<file path="src/rtl/pio_sm_datapath.sv">
// Datapath of one PIO state machine: program counter, TX FIFO feeding the OSR, and RX FIFO.
// Define OSR_AUTOPULL_EN to let the OSR refill itself once its shift count reaches pull_thresh.

module pio_sm_pc (
    input  logic       clk,
    input  logic       rst,
    input  logic       pc_en_i,
    input  logic       jump_en_i,
    input  logic [4:0] jump_i,
    input  logic [4:0] wrap_top_i,
    input  logic [4:0] wrap_bottom_i,
    output logic [4:0] pc_o
);
    logic [4:0] pc_q, pc_d;

    always_comb begin
        pc_d = pc_q;
        if (pc_en_i) begin
            if (jump_en_i)                  pc_d = jump_i;
            else if (pc_q == wrap_bottom_i) pc_d = wrap_top_i;
            else                            pc_d = pc_q + 5'd1;
        end
    end

    always_ff @(posedge clk) begin
        if (rst) pc_q <= '0;
        else     pc_q <= pc_d;
    end

    assign pc_o = pc_q;
endmodule

module pio_sm_fifo #(
    parameter  int DEPTH = 4,
    parameter  int DW    = 32,
    localparam int AW    = $clog2(DEPTH)
) (
    input  logic          clk,
    input  logic          rst,
    input  logic          push_i,
    input  logic [DW-1:0] data_i,
    input  logic          pop_i,
    output logic [DW-1:0] data_o,
    output logic          full_o,
    output logic          empty_o,
    output logic [AW:0]   count_o
);
    localparam logic [AW:0] FULL_CNT = (AW+1)'(DEPTH);

    logic [DW-1:0] mem_q [DEPTH];
    logic [AW-1:0] wr_q, rd_q;
    logic [AW:0]   cnt_q;
    logic          push_ok, pop_ok;

    assign empty_o = (cnt_q == '0);
    assign full_o  = (cnt_q == FULL_CNT);
    assign pop_ok  = pop_i && !empty_o;
    // A full FIFO still accepts a push when the same cycle frees a slot.
    assign push_ok = push_i && (!full_o || pop_ok);

    always_ff @(posedge clk) begin
        if (rst) begin
            wr_q  <= '0;
            rd_q  <= '0;
            cnt_q <= '0;
        end else begin
            if (push_ok) wr_q <= wr_q + AW'(1);
            if (pop_ok)  rd_q <= rd_q + AW'(1);
            if (push_ok && !pop_ok)      cnt_q <= cnt_q + (AW+1)'(1);
            else if (pop_ok && !push_ok) cnt_q <= cnt_q - (AW+1)'(1);
        end
    end

    always_ff @(posedge clk) begin
        if (push_ok) mem_q[wr_q] <= data_i;
    end

    assign data_o  = empty_o ? '0 : mem_q[rd_q];
    assign count_o = cnt_q;
endmodule

module pio_sm_osr (
    input  logic        clk,
    input  logic        rst,
    input  logic [1:0]  mov_i,
    input  logic [31:0] mov_data_i,
    input  logic        pull_i,
    input  logic        shift_en_i,
    input  logic [4:0]  shift_count_i,
    input  logic        shiftdir_i,
    input  logic        autopull_i,
    input  logic [4:0]  pull_thresh_i,
    input  logic        tx_empty_i,
    input  logic [31:0] tx_head_i,
    output logic        tx_pop_o,
    output logic [31:0] osr_o,
    output logic [31:0] data_out_o,
    output logic [5:0]  shift_cnt_o,
    output logic        empty_o,
    output logic        pulled_o
);
    logic [31:0] osr_q, osr_d, dout_q, dout_d;
    logic [5:0]  cnt_q, cnt_d, thresh_eff, n;
    logic [6:0]  cnt_sum;
    logic        pulled_q, mov_ld, auto_req, pull_req, do_shift;

    assign thresh_eff = (pull_thresh_i == 5'd0) ? 6'd32 : {1'b0, pull_thresh_i};
    assign n          = (shift_count_i == 5'd0) ? 6'd32 : {1'b0, shift_count_i};
    assign empty_o    = (cnt_q >= thresh_eff);

`ifdef OSR_AUTOPULL_EN
    assign auto_req = autopull_i && empty_o;
`else
    logic unused_autopull;
    assign unused_autopull = autopull_i;
    assign auto_req        = 1'b0;
`endif

    // Priority: MOV load, then pull (even an unserviceable one), then shift.
    assign mov_ld   = (mov_i == 2'b01);
    assign pull_req = pull_i || auto_req;
    assign tx_pop_o = !mov_ld && pull_req && !tx_empty_i;
    assign do_shift = !mov_ld && !pull_req && shift_en_i;
    assign cnt_sum  = {1'b0, cnt_q} + {1'b0, n};

    always_comb begin
        osr_d  = osr_q;
        cnt_d  = cnt_q;
        dout_d = dout_q;
        if (mov_ld) begin
            osr_d = mov_data_i;
            cnt_d = '0;
        end else if (tx_pop_o) begin
            osr_d = tx_head_i;
            cnt_d = '0;
        end else if (do_shift) begin
            if (shiftdir_i) begin
                dout_d = osr_q & ~(32'hFFFF_FFFF << n);
                osr_d  = osr_q >> n;
            end else begin
                dout_d = osr_q >> (6'd32 - n);
                osr_d  = osr_q << n;
            end
            cnt_d = (cnt_sum > 7'd32) ? 6'd32 : cnt_sum[5:0];
        end
    end

    always_ff @(posedge clk) begin
        if (rst) begin
            osr_q    <= '0;
            dout_q   <= '0;
            cnt_q    <= 6'd32;
            pulled_q <= 1'b0;
        end else begin
            osr_q    <= osr_d;
            dout_q   <= dout_d;
            cnt_q    <= cnt_d;
            pulled_q <= tx_pop_o;
        end
    end

    assign osr_o       = osr_q;
    assign data_out_o  = dout_q;
    assign shift_cnt_o = cnt_q;
    assign pulled_o    = pulled_q;
endmodule

module pio_sm_datapath #(
    parameter int FIFO_DEPTH = 4
) (
    input  logic        clk,
    input  logic        rst,
    input  logic [4:0]  wrap_top,
    input  logic [4:0]  wrap_bottom,
    input  logic [4:0]  jump,
    input  logic        jump_en,
    input  logic        pc_en,
    output logic [4:0]  pc,
    input  logic        tx_push_en,
    input  logic [31:0] tx_data_in,
    output logic [1:0]  tx_status,
    output logic [2:0]  tx_fifo_count,
    input  logic        rx_push_en,
    input  logic [31:0] rx_data_in,
    input  logic        rx_pop_en,
    output logic [31:0] rx_data_out,
    output logic [1:0]  rx_status,
    output logic [2:0]  rx_fifo_count,
    input  logic [1:0]  osr_mov,
    input  logic [31:0] osr_mov_in,
    output logic [31:0] osr_mov_out,
    input  logic        osr_pull,
    input  logic        shift_en,
    input  logic [4:0]  shift_count,
    input  logic        shiftdir,
    input  logic        autopull,
    input  logic [4:0]  pull_thresh,
    output logic [31:0] osr_data_out,
    output logic [5:0]  osr_shift_cnt,
    output logic        osr_empty,
    output logic        osr_pulled
);
    logic        tx_pop, tx_full, tx_empty, rx_full, rx_empty;
    logic [31:0] tx_head;

    pio_sm_pc u_pc (
        .clk(clk), .rst(rst), .pc_en_i(pc_en), .jump_en_i(jump_en), .jump_i(jump),
        .wrap_top_i(wrap_top), .wrap_bottom_i(wrap_bottom), .pc_o(pc)
    );

    pio_sm_fifo #(.DEPTH(FIFO_DEPTH), .DW(32)) u_tx_fifo (
        .clk(clk), .rst(rst), .push_i(tx_push_en), .data_i(tx_data_in), .pop_i(tx_pop),
        .data_o(tx_head), .full_o(tx_full), .empty_o(tx_empty), .count_o(tx_fifo_count)
    );

    pio_sm_fifo #(.DEPTH(FIFO_DEPTH), .DW(32)) u_rx_fifo (
        .clk(clk), .rst(rst), .push_i(rx_push_en), .data_i(rx_data_in), .pop_i(rx_pop_en),
        .data_o(rx_data_out), .full_o(rx_full), .empty_o(rx_empty), .count_o(rx_fifo_count)
    );

    pio_sm_osr u_osr (
        .clk(clk), .rst(rst), .mov_i(osr_mov), .mov_data_i(osr_mov_in), .pull_i(osr_pull),
        .shift_en_i(shift_en), .shift_count_i(shift_count), .shiftdir_i(shiftdir),
        .autopull_i(autopull), .pull_thresh_i(pull_thresh), .tx_empty_i(tx_empty),
        .tx_head_i(tx_head), .tx_pop_o(tx_pop), .osr_o(osr_mov_out),
        .data_out_o(osr_data_out), .shift_cnt_o(osr_shift_cnt), .empty_o(osr_empty),
        .pulled_o(osr_pulled)
    );

    assign tx_status = {tx_full, tx_empty};
    assign rx_status = {rx_full, rx_empty};
endmodule

</file>
<file path="config.mk">
export PLATFORM = ihp-sg13g2
export DESIGN_NAME = pio_sm_datapath
export DESIGN_NICKNAME = d
export VERILOG_FILES = /design/src/rtl/pio_sm_datapath.sv
export SDC_FILE = /design/constraint.sdc
export NUM_CORES = 1
export LEC_CHECK = 0
export BUFFER_PORTS_ARGS = -buffer_cell sg13g2_buf_4
export CAP_MARGIN = 20
export CORE_MARGIN = 20
export CORE_UTILIZATION = 40
export CTS_CLUSTER_DIAMETER = 40
export DETAILED_ROUTE_END_ITERATION = 7
export PLACE_DENSITY = 0.59
export SLEW_MARGIN = 20
export SYNTH_ARGS = -nofsm -noshare
export SYNTH_HDL_FRONTEND = slang
export SYNTH_SLANG_ARGS = --single-unit
</file>
<file path="constraint.sdc">
create_clock -name clk -period 3.5 [get_ports clk]
set_clock_uncertainty 0.2 [all_clocks]
set_input_delay 0.7 -clock clk [delete_from_list [all_inputs] [get_ports clk]]
set_output_delay 0.7 -clock clk [all_outputs]
set_load 0.005 [all_outputs]
</file>
==> results of run 1 <==
state kept, by name (all words and copies together) (netlist names), named ones only:
register,count
u_osr.data_out_o,32
u_osr.osr_o,32
u_osr.pulled_o,1
u_osr.shift_cnt_o,6
u_pc.pc_o,5
u_rx_fifo.count_o,3
u_rx_fifo.mem_q,128
u_rx_fifo.rd_q,2
u_rx_fifo.wr_q,2
u_tx_fifo.count_o,3
u_tx_fifo.mem_q,128
u_tx_fifo.rd_q,2
u_tx_fifo.wr_q,2
worst paths after layout:
check / start / end / slack (ns) / cells after the start
setup reg to reg: u_tx_fifo.count_o[0] / u_tx_fifo.mem_q[2][12] / 0.70 / 7
hold reg to reg: u_osr.data_out_o[6] / u_osr.data_out_o[6] / 0.11 / 2
hold / removal: u_osr.data_out_o[6] / u_osr.data_out_o[6] / 0.11 / 2
setup / recovery: u_tx_fifo.count_o[0] / u_tx_fifo.mem_q[2][12] / 0.70 / 7
area by class of cell:
class                   instances  area [um2]
multi-input cells            1357       20510
clock inverters                44       328.4
fillers                      5439       48390
tie cells                     350        2540
inverters                      39       221.4
flip-flops and latches        350       17150
clock buffers                 129        5677
repair buffers                500        5481
synth_stat cells, types with 41 or more instances:
library cell	instances	area, um2
nand2_1	101	733.0
nor2b_1	54	489.9
nor3_1	55	499.0
a221oi_1	60	870.9
dfrbpq_1	350	17150
buf_4	41	595.1
nor2_1	119	863.7
o21ai_1	102	925.3
buf_2	67	607.8
buf_1	130	943.5
a21oi_1	88	798.3
mux2_1	395	7167
mux4_1	146	5563
where the power goes:
part / switching, mW / internal (mW)
Clock: 1.85 / 5.23
Sequential: 0.528 / 7.12
Combinational: 1.51 / 1.81
critical path: cells and delay by family, from the launching register on:
family,cells,cell delay (ns)
buffers and inverters,1,0.42
AO/OA/AOI/OAI,1,0.24
AND/OR/NAND/NOR,4,1.34
multiplexers,1,0.23
flip-flops,1,0.25
per-layer routing:
metal	GRT usage	up-vias
Metal1	-	8853
Metal2	0.2218	8643
Metal3	0.1911	490
Metal4	0.002424	26
Metal5	0.001145	-
kinds of logic (layout without fill, tap and decap cells):
kind of cell / Yosys count / after routing / synth area share
compound gates: 297 / 297 / 0.07617
xor+xnor: 30 / 30 / 0.01062
buf+inv: 310 / 712 / 0.08151
flops: 350 / 350 / 0.4182
mux: 542 / 542 / 0.3110
other cells: 1 / 350 / 0.0001770
simple gates: 488 / 488 / 0.1024
==> metrics.md, run 1 <==
| Metric | Value |
|---|---|
| Critical Path RT | `3.53 ns` |
| Number of max-cap violations | `0` |
| Cell Area, Placed | `45900 um2` |
| Max-fanout violation count | `1` |
| Initial antenna violation count | `0` |
| Clock latency on the worst-skew pair | `0.35 ns` |
| Pins Over Slew Limit | `0` |
| Fin util | `0.5175` |
| I/O Buffers | `251` |
| Worst Path Max Fanout | `8` |
| Largest net degree at the start of global routing | `17` |
| Setup TNS | `0 ns` |
| Vias | `18012` |
| Final #Nets | `2832` |
| Fmax | `357.2 MHz` |
| Die W | `360.2 um` |
| Hold Crit Class | `reg2reg` |
| Num CTS Buffers | `100` |
| Tapcells | `0` |
| IO Pins | `253` |
| Metal3 routed WL | `53.40 mm` |
| Final hold viol count | `0` |
| Dpl cells | `2596` |
| Vias/cell | `6.505` |
| Status | `finished with violations` |
| CP arrival | `2.83 ns` |
| Height of the die | `360.2 um` |
| Gr ovfl total | `0` |
| Drt total wl | `104.7 mm` |
| Vias in the first global route | `19270` |
| Tightest Pin Transition | `0.9582 ns` |
| DP Wirelength | `83.92 mm` |
| Routed Antenna Nets | `0` |
| First drt pass iteration count | `4` |
| DR top layer | `Metal5` |
| Post-CTS Setup Bufs | `0` |
| Reg clk slew, reported paths | `0.02 ns` |
| Sequential share of the synthesized area | `0.4182` |
| Iter 0 DRT Violations | `1102` |
| CTS H-tree depth | `4` |
| Commonest non-fill, non-tap cell in the layout | `mux2_1` |
| Rows | `83` |
| CP peak stage delay | `0.79 ns` |
| P&R area growth vs syn | `26.58%` |
| Routed WL per cell | `37.80 um` |
| CTS tree | `built` |
| Post-route worst setup slack | `0.7001 ns` |
| Pleak | `3437 nW` |
| Core area | `100300 um2` |
| Total power | `18.05 mW` |
| Metal2 wire length | `47.26 mm` |
| CP endpoint kind | `flip-flop` |
| First-pass GRT wire length | `153.2 mm` |
| Diode count | `0` |
| Cell area after layout | `51900 um2` |
| Cells after synthesis | `2018` |
| Share of cells above drive strength 1 | `0.1593` |
| Routability cong. | `0.6064` |
| Setup violations, final | `0` |
| Syn. warnings | `1` |
| Tcrit/Tclk final | `0.8000` |
| Worst-path cell chain | `nor3_2 -> nand2b_2 -> nor2_2 -> o21ai_1 -> nor3_1 -> buf_1 -> mux2_1` |
| Setup Crit Path Kind | `reg2reg` |
| Failing checks | `max-fanout violations` |
| Critical path startpoint category | `flip-flop` |
| Fin crit period | `2.800 ns` |
| DR WL Metal4 | `3.525 mm` |
| Worst rel slew slack | `0.6179` |
| Pre-CTS WS | `0.4278 ns` |
| Residual DRC | `0` |
| Most frequent cells in the layout | `mux2_1 (395), dfrbpq_1 (350), tiehi (350), buf_4 (252), buf_1 (235)` |
| RSZ-0062 raised after global routing | `no` |
| Synthesized cell area | `41000 um2` |
| Cts repair resizes | `0` |
| Yosys reg bits | `350` |
| Top_reg_cell synth | `dfrbpq_1` |
| Hold_buf cts | `0` |
| Mean post-synth cell area | `20.32 um2` |
| Die Footprint | `129700 um2` |
| Starting Density | `0.4088` |
| Worst hold slack | `0.1116 ns` |
| Critical path's slowest cell | `nor3_1` |
| Peak supply drop | `0.007903 V` |
| CTS max path bufs | `3` |
| Total track usage | `0.1036` |
| Fin cells | `2769` |
| Clock sink count | `350` |
| Root buffer cell | `buf_16` |
| PwrDens | `347.7 nW/um2` |
| Count of cell types in the netlist | `42` |
Power figures use the tool's default switching activity.
==> inputs of run 2 (changes only) <==
--- a/config.mk
+++ b/config.mk
@@ -11,7 +11,7 @@
 export CORE_UTILIZATION = 40
 export CTS_CLUSTER_DIAMETER = 40
 export DETAILED_ROUTE_END_ITERATION = 7
-export PLACE_DENSITY = 0.59
+export PLACE_DENSITY = 0.62
 export SLEW_MARGIN = 20
 export SYNTH_ARGS = -nofsm -noshare
 export SYNTH_HDL_FRONTEND = slang
==> constraint.sdc (replaced) <==
create_clock -name clk -period 2.3 [get_ports clk]
set_clock_uncertainty 0.2 [all_clocks]
set_input_delay 0.46 -clock clk [delete_from_list [all_inputs] [get_ports clk]]
set_output_delay 0.46 -clock clk [all_outputs]
set_load 0.005 [all_outputs]
==> run 2 against run 1 <==
The run still ends with max-fanout violations unresolved. Design area up 0.84%. Combinational power up 57%. Die area unchanged. Critical path depth up 4. First-iteration DRC count up 1.5%. Register-to-register slack worse by 0.48 ns. Cell count up 2.7%. Total power up 47%. Largest power group unchanged.
==> metrics.md, run 2 (synthesis results as in run 1) <==
| Metric | Value |
|---|---|
| Status | `finished with violations (unchanged)` |
| Failing checks | `max-fanout violations (unchanged)` |
| I/O Buffers | `251 (unchanged)` |
| Number of max-cap violations | `0 (unchanged)` |
| Drt total wl | `105.6 mm (was 104.7 mm)` |
| Routed WL per cell | `37.12 um (was 37.80 um)` |
| Int Power | `20.64 mW (was 14.16 mW)` |
| Worst Path Max Fanout | `8 (unchanged)` |
| CTS tree | `built (unchanged)` |
| First drt pass iteration count | `5 (was 4)` |
| Starting Density | `0.4088 (unchanged)` |
| FF-to-FF End | `u_osr.osr_o[29] (was u_tx_fifo.mem_q[2][12])` |
| CTS H-tree depth | `4 (unchanged)` |
| Setup TNS | `0 ns (unchanged)` |
| Routed Antenna Nets | `0 (unchanged)` |
| Clock power share | `0.363 (was 0.392)` |
| CP arrival | `2.19 ns (was 2.83 ns)` |
| Routability cong. | `0.6195 (was 0.6064)` |
| Hold path cells | `2 (unchanged)` |
| Cell area after layout | `52340 um2 (was 51900 um2)` |
| Vias | `18133 (was 18012)` |
| CTS max path bufs | `3 (unchanged)` |
| Worst hold slack | `0.09219 ns (was 0.1116 ns)` |
| Post-CTS Setup Bufs | `0 (unchanged)` |
| Commonest non-fill, non-tap cell in the layout | `mux2_1 (unchanged)` |
| Diode count | `0 (unchanged)` |
| Iter 0 DRT Violations | `1118 (was 1102)` |
| Final hold viol count | `0 (unchanged)` |
| Setup violations, final | `0 (unchanged)` |
| NetSw | `5.824 mW (was 3.886 mW)` |
| Peak supply drop | `0.01257 V (was 0.007903 V)` |
| Setup Crit Path Kind | `in2reg (was reg2reg)` |
| CP endpoint kind | `flip-flop (unchanged)` |
| Crit path from | `shift_count[1] (was u_tx_fifo.count_o[0])` |
| Tapcells | `0 (unchanged)` |
| Critical path startpoint category | `input port (was flip-flop)` |
| Max-fanout violation count | `1 (unchanged)` |
| Tcrit/Tclk final | `0.9532` |
| R2R depth | `8 (was 7)` |
| Share of cells above drive strength 1 | `0.1765 (was 0.1593)` |
| Pleak | `3407 nW (was 3437 nW)` |
| Num CTS Buffers | `94 (was 100)` |
| R2r setup slk | `0.22 ns (was 0.70 ns)` |
| Rows | `83 (unchanged)` |
| Fmax | `456.1 MHz` |
| Most frequent cells in the layout | `mux2_1 (395), tiehi (350), dfrbpq_1 (349), buf_4 (265), buf_1 (252) (was mux2_1 (395), dfrbpq_1 (350), tiehi (350), buf_4 (252), buf_1 (235))` |
| FF/Latch Area | `17150 um2 (about the same)` |
| Hold Crit Class | `reg2reg (unchanged)` |
| Multi-input gate area | `20530 um2 (was 20510 um2)` |
| Cell Area, Placed | `47050 um2 (was 45900 um2)` |
| Worst Hold End | `u_osr.data_out_o[0] (was u_osr.data_out_o[6])` |
| Clock latency on the worst-skew pair | `0.34 ns (was 0.35 ns)` |
| RSZ-0062 raised after global routing | `no (unchanged)` |
| Initial antenna violation count | `0 (unchanged)` |
| Pre-CTS WS | `-0.1164 ns (was 0.4278 ns)` |
| Vias/cell | `6.376 (was 6.505)` |
| Filler instances | `5436 (was 5439)` |
| Gr ovfl total | `0 (unchanged)` |
| Total power | `26.47 mW (was 18.05 mW)` |
| Largest net degree at the start of global routing | `17 (unchanged)` |
| Post-route worst setup slack | `0.1076 ns (was 0.7001 ns)` |
| Reg power frac | `0.441 (was 0.424)` |
| Switching share of power | `0.2201 (was 0.2153)` |
| Core area | `100300 um2 (unchanged)` |
| Critical Path RT | `2.30 ns (was 3.53 ns)` |
| First-pass GRT wire length | `154.1 mm (was 153.2 mm)` |
| IO Pins | `253 (unchanged)` |
| Residual DRC | `0 (unchanged)` |
| Hold_sp | `u_osr.data_out_o[0] (was u_osr.data_out_o[6])` |
| Vias in the first global route | `19248 (was 19270)` |
| Worst rel slew slack | `0.8123 (was 0.6179)` |
| PwrDens | `505.7 nW/um2 (was 347.7 nW/um2)` |
| Final #Nets | `2918 (was 2832)` |
| Clock sink count | `350 (unchanged)` |
| Die W | `360.2 um (unchanged)` |
| Pins Over Slew Limit | `0 (unchanged)` |
| Top flop regs | `u_rx_fifo.mem_q (128), u_tx_fifo.mem_q (128) (unchanged)` |
| Die Footprint | `129700 um2 (unchanged)` |
| DP Wirelength | `85.29 mm (was 83.92 mm)` |
| Fin crit period | `2.192 ns` |
| Root buffer cell | `buf_16 (unchanged)` |
| P&R area growth vs syn | `27.64% (was 26.58%)` |
| Tightest Pin Transition | `0.4706 ns (was 0.9582 ns)` |
| Reg clk slew, reported paths | `0.02 ns (about the same)` |
| Combinational fraction of design power | `0.197 (was 0.184)` |
| R2r startpoint | `u_tx_fifo.count_o[1] (was u_tx_fifo.count_o[0])` |
| Total track usage | `0.1041 (was 0.1036)` |
| Height of the die | `360.2 um (unchanged)` |
run 2: worst max-delay path: stages:
cell	delay, ns
buf_4	0.10
buf_8	0.08
buf_1	0.20
buf_1	0.27
mux4_1	0.23
mux2_1	0.22
mux2_1	0.15
a22oi_1	0.16
nor2_1	0.10
a221oi_1	0.14
nor3_1	0.08
run 2: how the worst max path moves through the flow:
stage	endpoint	cells past startpoint	slack, ns
after global placement	u_tx_fifo.mem_q[0][13]	7	-0.12
after global routing	u_tx_fifo.mem_q[1][16]	10	0.003
after floorplan	u_osr.osr_o[18]	10	0.36
final	u_osr.osr_o[17]	11	0.11
after detailed placement	u_tx_fifo.mem_q[0][14]	7	-0.12
after CTS	u_tx_fifo.mem_q[0][17]	7	-0.001
run 2: power groups by stage:
stage	logic [mW]	clock network, mW	registers, mW
finish	5.20	9.60	11.7
floorplan	3.71	0	11.3
global placement	5.04	0	11.6
detailed placement	5.11	0	11.7
CTS	5.15	9.66	11.7
global route	5.55	9.95	11.8
run 2: cell type report:
type                    count  share of cell area
clock inverters            41            0.005824
inverters                  39            0.004229
tie cells                 350             0.04853
multi-input cells        1357              0.3923
repair buffers            592              0.1268
flip-flops and latches    350              0.3276
clock buffers             115             0.09468
run 2: what timing repair did:
item                                    in CTS  in global routing
pin swaps                                    0                  1
endpoints found under the hold margin        0                  0
hold buffers                                 0                  0
endpoints found under the setup margin       2                 86
resized for setup                            0                  8
gates cloned                                 0                  0
run 2: layer usage:
layer | up-vias | routed length (um) | GRT usage
Metal4 | 34 | 3895 | 0.002553
Metal2 | 8485 | 47650 | 0.2240
Metal3 | 590 | 53640 | 0.1912
Metal5 | - | 395 | 0.0009365
Metal1 | 9024 | - | -
run 2: through the flow:
step / instances / util
6_report: 2844 / 0.5218
5_1_grt: 2844 / 0.5218
4_1_cts: 2844 / 0.5215
3_5_place_dp: 2688 / 0.4691
3_3_place_gp: 2687 / 0.4690
2_1_floorplan: 2367 / -
==> inputs of run 3 (changes only) <==
--- a/config.mk
+++ b/config.mk
@@ -11,7 +11,8 @@
 export CORE_UTILIZATION = 40
 export CTS_CLUSTER_DIAMETER = 40
 export DETAILED_ROUTE_END_ITERATION = 7
-export PLACE_DENSITY = 0.62
+export GPL_ROUTABILITY_DRIVEN = 0
+export PLACE_DENSITY = 0.59
 export SLEW_MARGIN = 20
 export SYNTH_ARGS = -nofsm -noshare
 export SYNTH_HDL_FRONTEND = slang
==> constraint.sdc (replaced) <==
create_clock -name clk -period 2.8 [get_ports clk]
set_clock_uncertainty 0.2 [all_clocks]
set_input_delay 0.56 -clock clk [delete_from_list [all_inputs] [get_ports clk]]
set_output_delay 0.56 -clock clk [all_outputs]
set_load 0.005 [all_outputs]
==> run 3 against run 2 <==
The flow still finishes with violations (max-fanout violations). Combinational power down 20%. Critical path depth down 7. Design area decreased by 0.28%. Hold slack better by 0.013 ns. Core utilization fell by 0.14 points. Global-route usage is essentially flat. Critical path type is now reg2out. Largest power group unchanged.
==> metrics.md, run 3 (synthesis results as in run 1) <==
| Metric | Value |
|---|---|
| Clock sink count | `350 (unchanged)` |
| Initial antenna violation count | `0 (unchanged)` |
| IO Pins | `253 (unchanged)` |
| Setup violations, final | `0 (unchanged)` |
| Starting Density | `0.4088 (unchanged)` |
| Height of the die | `360.2 um (unchanged)` |
| Status | `finished with violations (unchanged)` |
| Root buffer cell | `buf_16 (unchanged)` |
| NetSw | `4.853 mW (was 5.824 mW)` |
| Commonest non-fill, non-tap cell in the layout | `mux2_1 (unchanged)` |
| Final #Nets | `2868 (was 2918)` |
| R2r startpoint | `u_tx_fifo.count_o[0] (was u_tx_fifo.count_o[1])` |
| Failing checks | `max-fanout violations (unchanged)` |
| Critical path startpoint category | `flip-flop (was input port)` |
| First drt pass iteration count | `7 (was 5)` |
| Clock power share | `0.389 (was 0.363)` |
| Post-CTS Setup Bufs | `0 (unchanged)` |
| Setup TNS | `0 ns (unchanged)` |
| Worst path buffer plus inverter count | `2 (was 4)` |
| Tapcells | `0 (unchanged)` |
| Worst Path Max Fanout | `8 (unchanged)` |
| Vias/cell | `6.488 (was 6.376)` |
| First-pass GRT wire length | `154.6 mm (was 154.1 mm)` |
| Switching share of power | `0.2156 (was 0.2201)` |
| Vias in the first global route | `19217 (was 19248)` |
| Critical Path RT | `2.04 ns (was 2.30 ns)` |
| Worst-path cell chain | `buf_1 -> mux4_1 -> nor2b_1 -> buf_4 (was buf_4 -> buf_8 -> buf_1 -> buf_1 -> mux4_1 -> mux2_1 -> mux2_1 -> a22oi_1 -> nor2_1 -> a221oi_1 -> nor3_1)` |
| Drt total wl | `106.0 mm (was 105.6 mm)` |
| Number of max-cap violations | `0 (unchanged)` |
| Core area | `100300 um2 (unchanged)` |
| Tcrit/Tclk final | `0.8340` |
| Die W | `360.2 um (unchanged)` |
| CTS H-tree depth | `4 (unchanged)` |
| Hold Crit Class | `reg2reg (unchanged)` |
| Pleak | `3414 nW (was 3407 nW)` |
| PwrDens | `431.2 nW/um2 (was 505.7 nW/um2)` |
| Clock latency on the worst-skew pair | `0.34 ns (about the same)` |
| Hold_sp | `u_osr.data_out_o[0] (unchanged)` |
| Peak supply drop | `0.005940 V (was 0.01257 V)` |
| Reg clk slew, reported paths | `0.02 ns (about the same)` |
| Vias | `18174 (was 18133)` |
| Reg power frac | `0.425 (was 0.441)` |
| CP peak stage delay | `0.40 ns (was 0.27 ns)` |
| P&R area growth vs syn | `27.29% (was 27.64%)` |
| Worst rel slew slack | `0.7937 (was 0.8123)` |
| Top cell family by delay on the critical path | `buffers and inverters (unchanged)` |
| Cts repair resizes | `0 (unchanged)` |
| DR WL Metal4 | `4.060 mm (was 3.895 mm)` |
| Int Power | `17.65 mW (was 20.64 mW)` |
| Combinational fraction of design power | `0.186 (was 0.197)` |
| Routed Antenna Nets | `0 (unchanged)` |
| R2r setup slk | `0.56 ns (was 0.22 ns)` |
| Hold_buf cts | `0 (unchanged)` |
| CP arrival | `1.58 ns (was 2.19 ns)` |
| Diode count | `0 (unchanged)` |
| Max-fanout violation count | `1 (unchanged)` |
| Share of cells above drive strength 1 | `0.1639 (was 0.1765)` |
| I/O Buffers | `251 (unchanged)` |
| Residual DRC | `0 (unchanged)` |
| Tightest Pin Transition | `0.5172 ns (was 0.4706 ns)` |
| CP endpoint kind | `output pin (was flip-flop)` |
| Total track usage | `0.1045 (was 0.1041)` |
| Metal3 routed WL | `53.86 mm (was 53.64 mm)` |
| Metal2 wire length | `47.81 mm (was 47.65 mm)` |
| Critical path's slowest cell | `buf_1 (unchanged)` |
| Num CTS Buffers | `99 (was 94)` |
| Fin crit period | `2.335 ns` |
| Pins Over Slew Limit | `0 (unchanged)` |
| Routed WL per cell | `37.85 um (was 37.12 um)` |
| Final hold viol count | `0 (unchanged)` |
| Iter 0 DRT Violations | `1290 (was 1118)` |
| Top flop regs | `u_rx_fifo.mem_q (128), u_tx_fifo.mem_q (128) (unchanged)` |
| Most frequent cells in the layout | `mux2_1 (395), dfrbpq_1 (350), tiehi (350), buf_4 (255), buf_1 (248) (was mux2_1 (395), tiehi (350), dfrbpq_1 (349), buf_4 (265), buf_1 (252))` |
| RSZ-0062 raised after global routing | `no (unchanged)` |
| Fmax | `428.3 MHz` |
| DP Wirelength | `85.01 mm (was 85.29 mm)` |
| Gr ovfl total | `0 (unchanged)` |
| Setup Crit Path Kind | `reg2out (was in2reg)` |
| Largest net degree at the start of global routing | `17 (unchanged)` |
| CTS max path bufs | `3 (unchanged)` |
| Total power | `22.51 mW (was 26.47 mW)` |
| Die Footprint | `129700 um2 (unchanged)` |
| Rows | `83 (unchanged)` |
| CTS tree | `built (unchanged)` |
[run 3: layout make-up]
class / instances / area (um2)
tie: 350 / 2540
multi-input combinational: 1357 / 20510
inverter: 39 / 221.4
fill: 5489 / 48100
timing repair buffer: 537 / 5868
clock inverter: 37 / 272.2
clock buffer: 131 / 5637
sequential: 350 / 17150
[run 3: through the flow]
step | std cells | instance area, um2 | util | hold slack (ns) | setup slack (ns)
6_report | 2801 | 52190 | 0.5204 | 0.1057 | 0.4649
5_1_grt | 2801 | 52190 | 0.5204 | 0.1215 | 0.3106
4_1_cts | 2801 | 52190 | 0.5204 | 0.1113 | 0.3740
3_5_place_dp | 2633 | 46280 | 0.4615 | 0.1037 | 0.2988
3_3_place_gp | 2633 | 46280 | 0.4615 | 0.09147 | 0.3105
2_1_floorplan | 2367 | 43540 | - | 0.07396 | 0.7566
[run 3: path summary, 6_finish.rpt]
kind,to,cells past startpoint
hold reg to reg,u_osr.data_out_o[0],2
setup reg to reg,u_tx_fifo.mem_q[3][19],8
hold / removal,u_osr.data_out_o[0],2
setup / recovery,rx_data_out[31],4
[run 3: routing by layer]
metal / part of all wire / up-vias / global-route usage
Metal3: 0.51 / 574 / 0.1912
Metal4: 0.038 / 28 / 0.003426
Metal5: 0.0028 / - / 0
Metal1: - / 8943 / -
Metal2: 0.45 / 8629 / 0.2260
[run 3: power by group through the flow]
| stage | registers (mW) | clock network (mW) | logic (mW) |
|---|---|---|---|
| finish | 9.57 | 8.76 | 4.18 |
| global route | 9.70 | 9.04 | 4.47 |
| CTS | 9.58 | 8.82 | 4.15 |
| detailed placement | 9.62 | 0 | 4.12 |
| global placement | 9.55 | 0 | 4.08 |
| floorplan | 9.28 | 0 | 3.05 |
[run 3: worst min-delay path, cell delays in order, from the launching register on]
cell and delay [ns]:
dfrbpq_1 0.18, nand2_1 0.04, a21oi_1 0.05
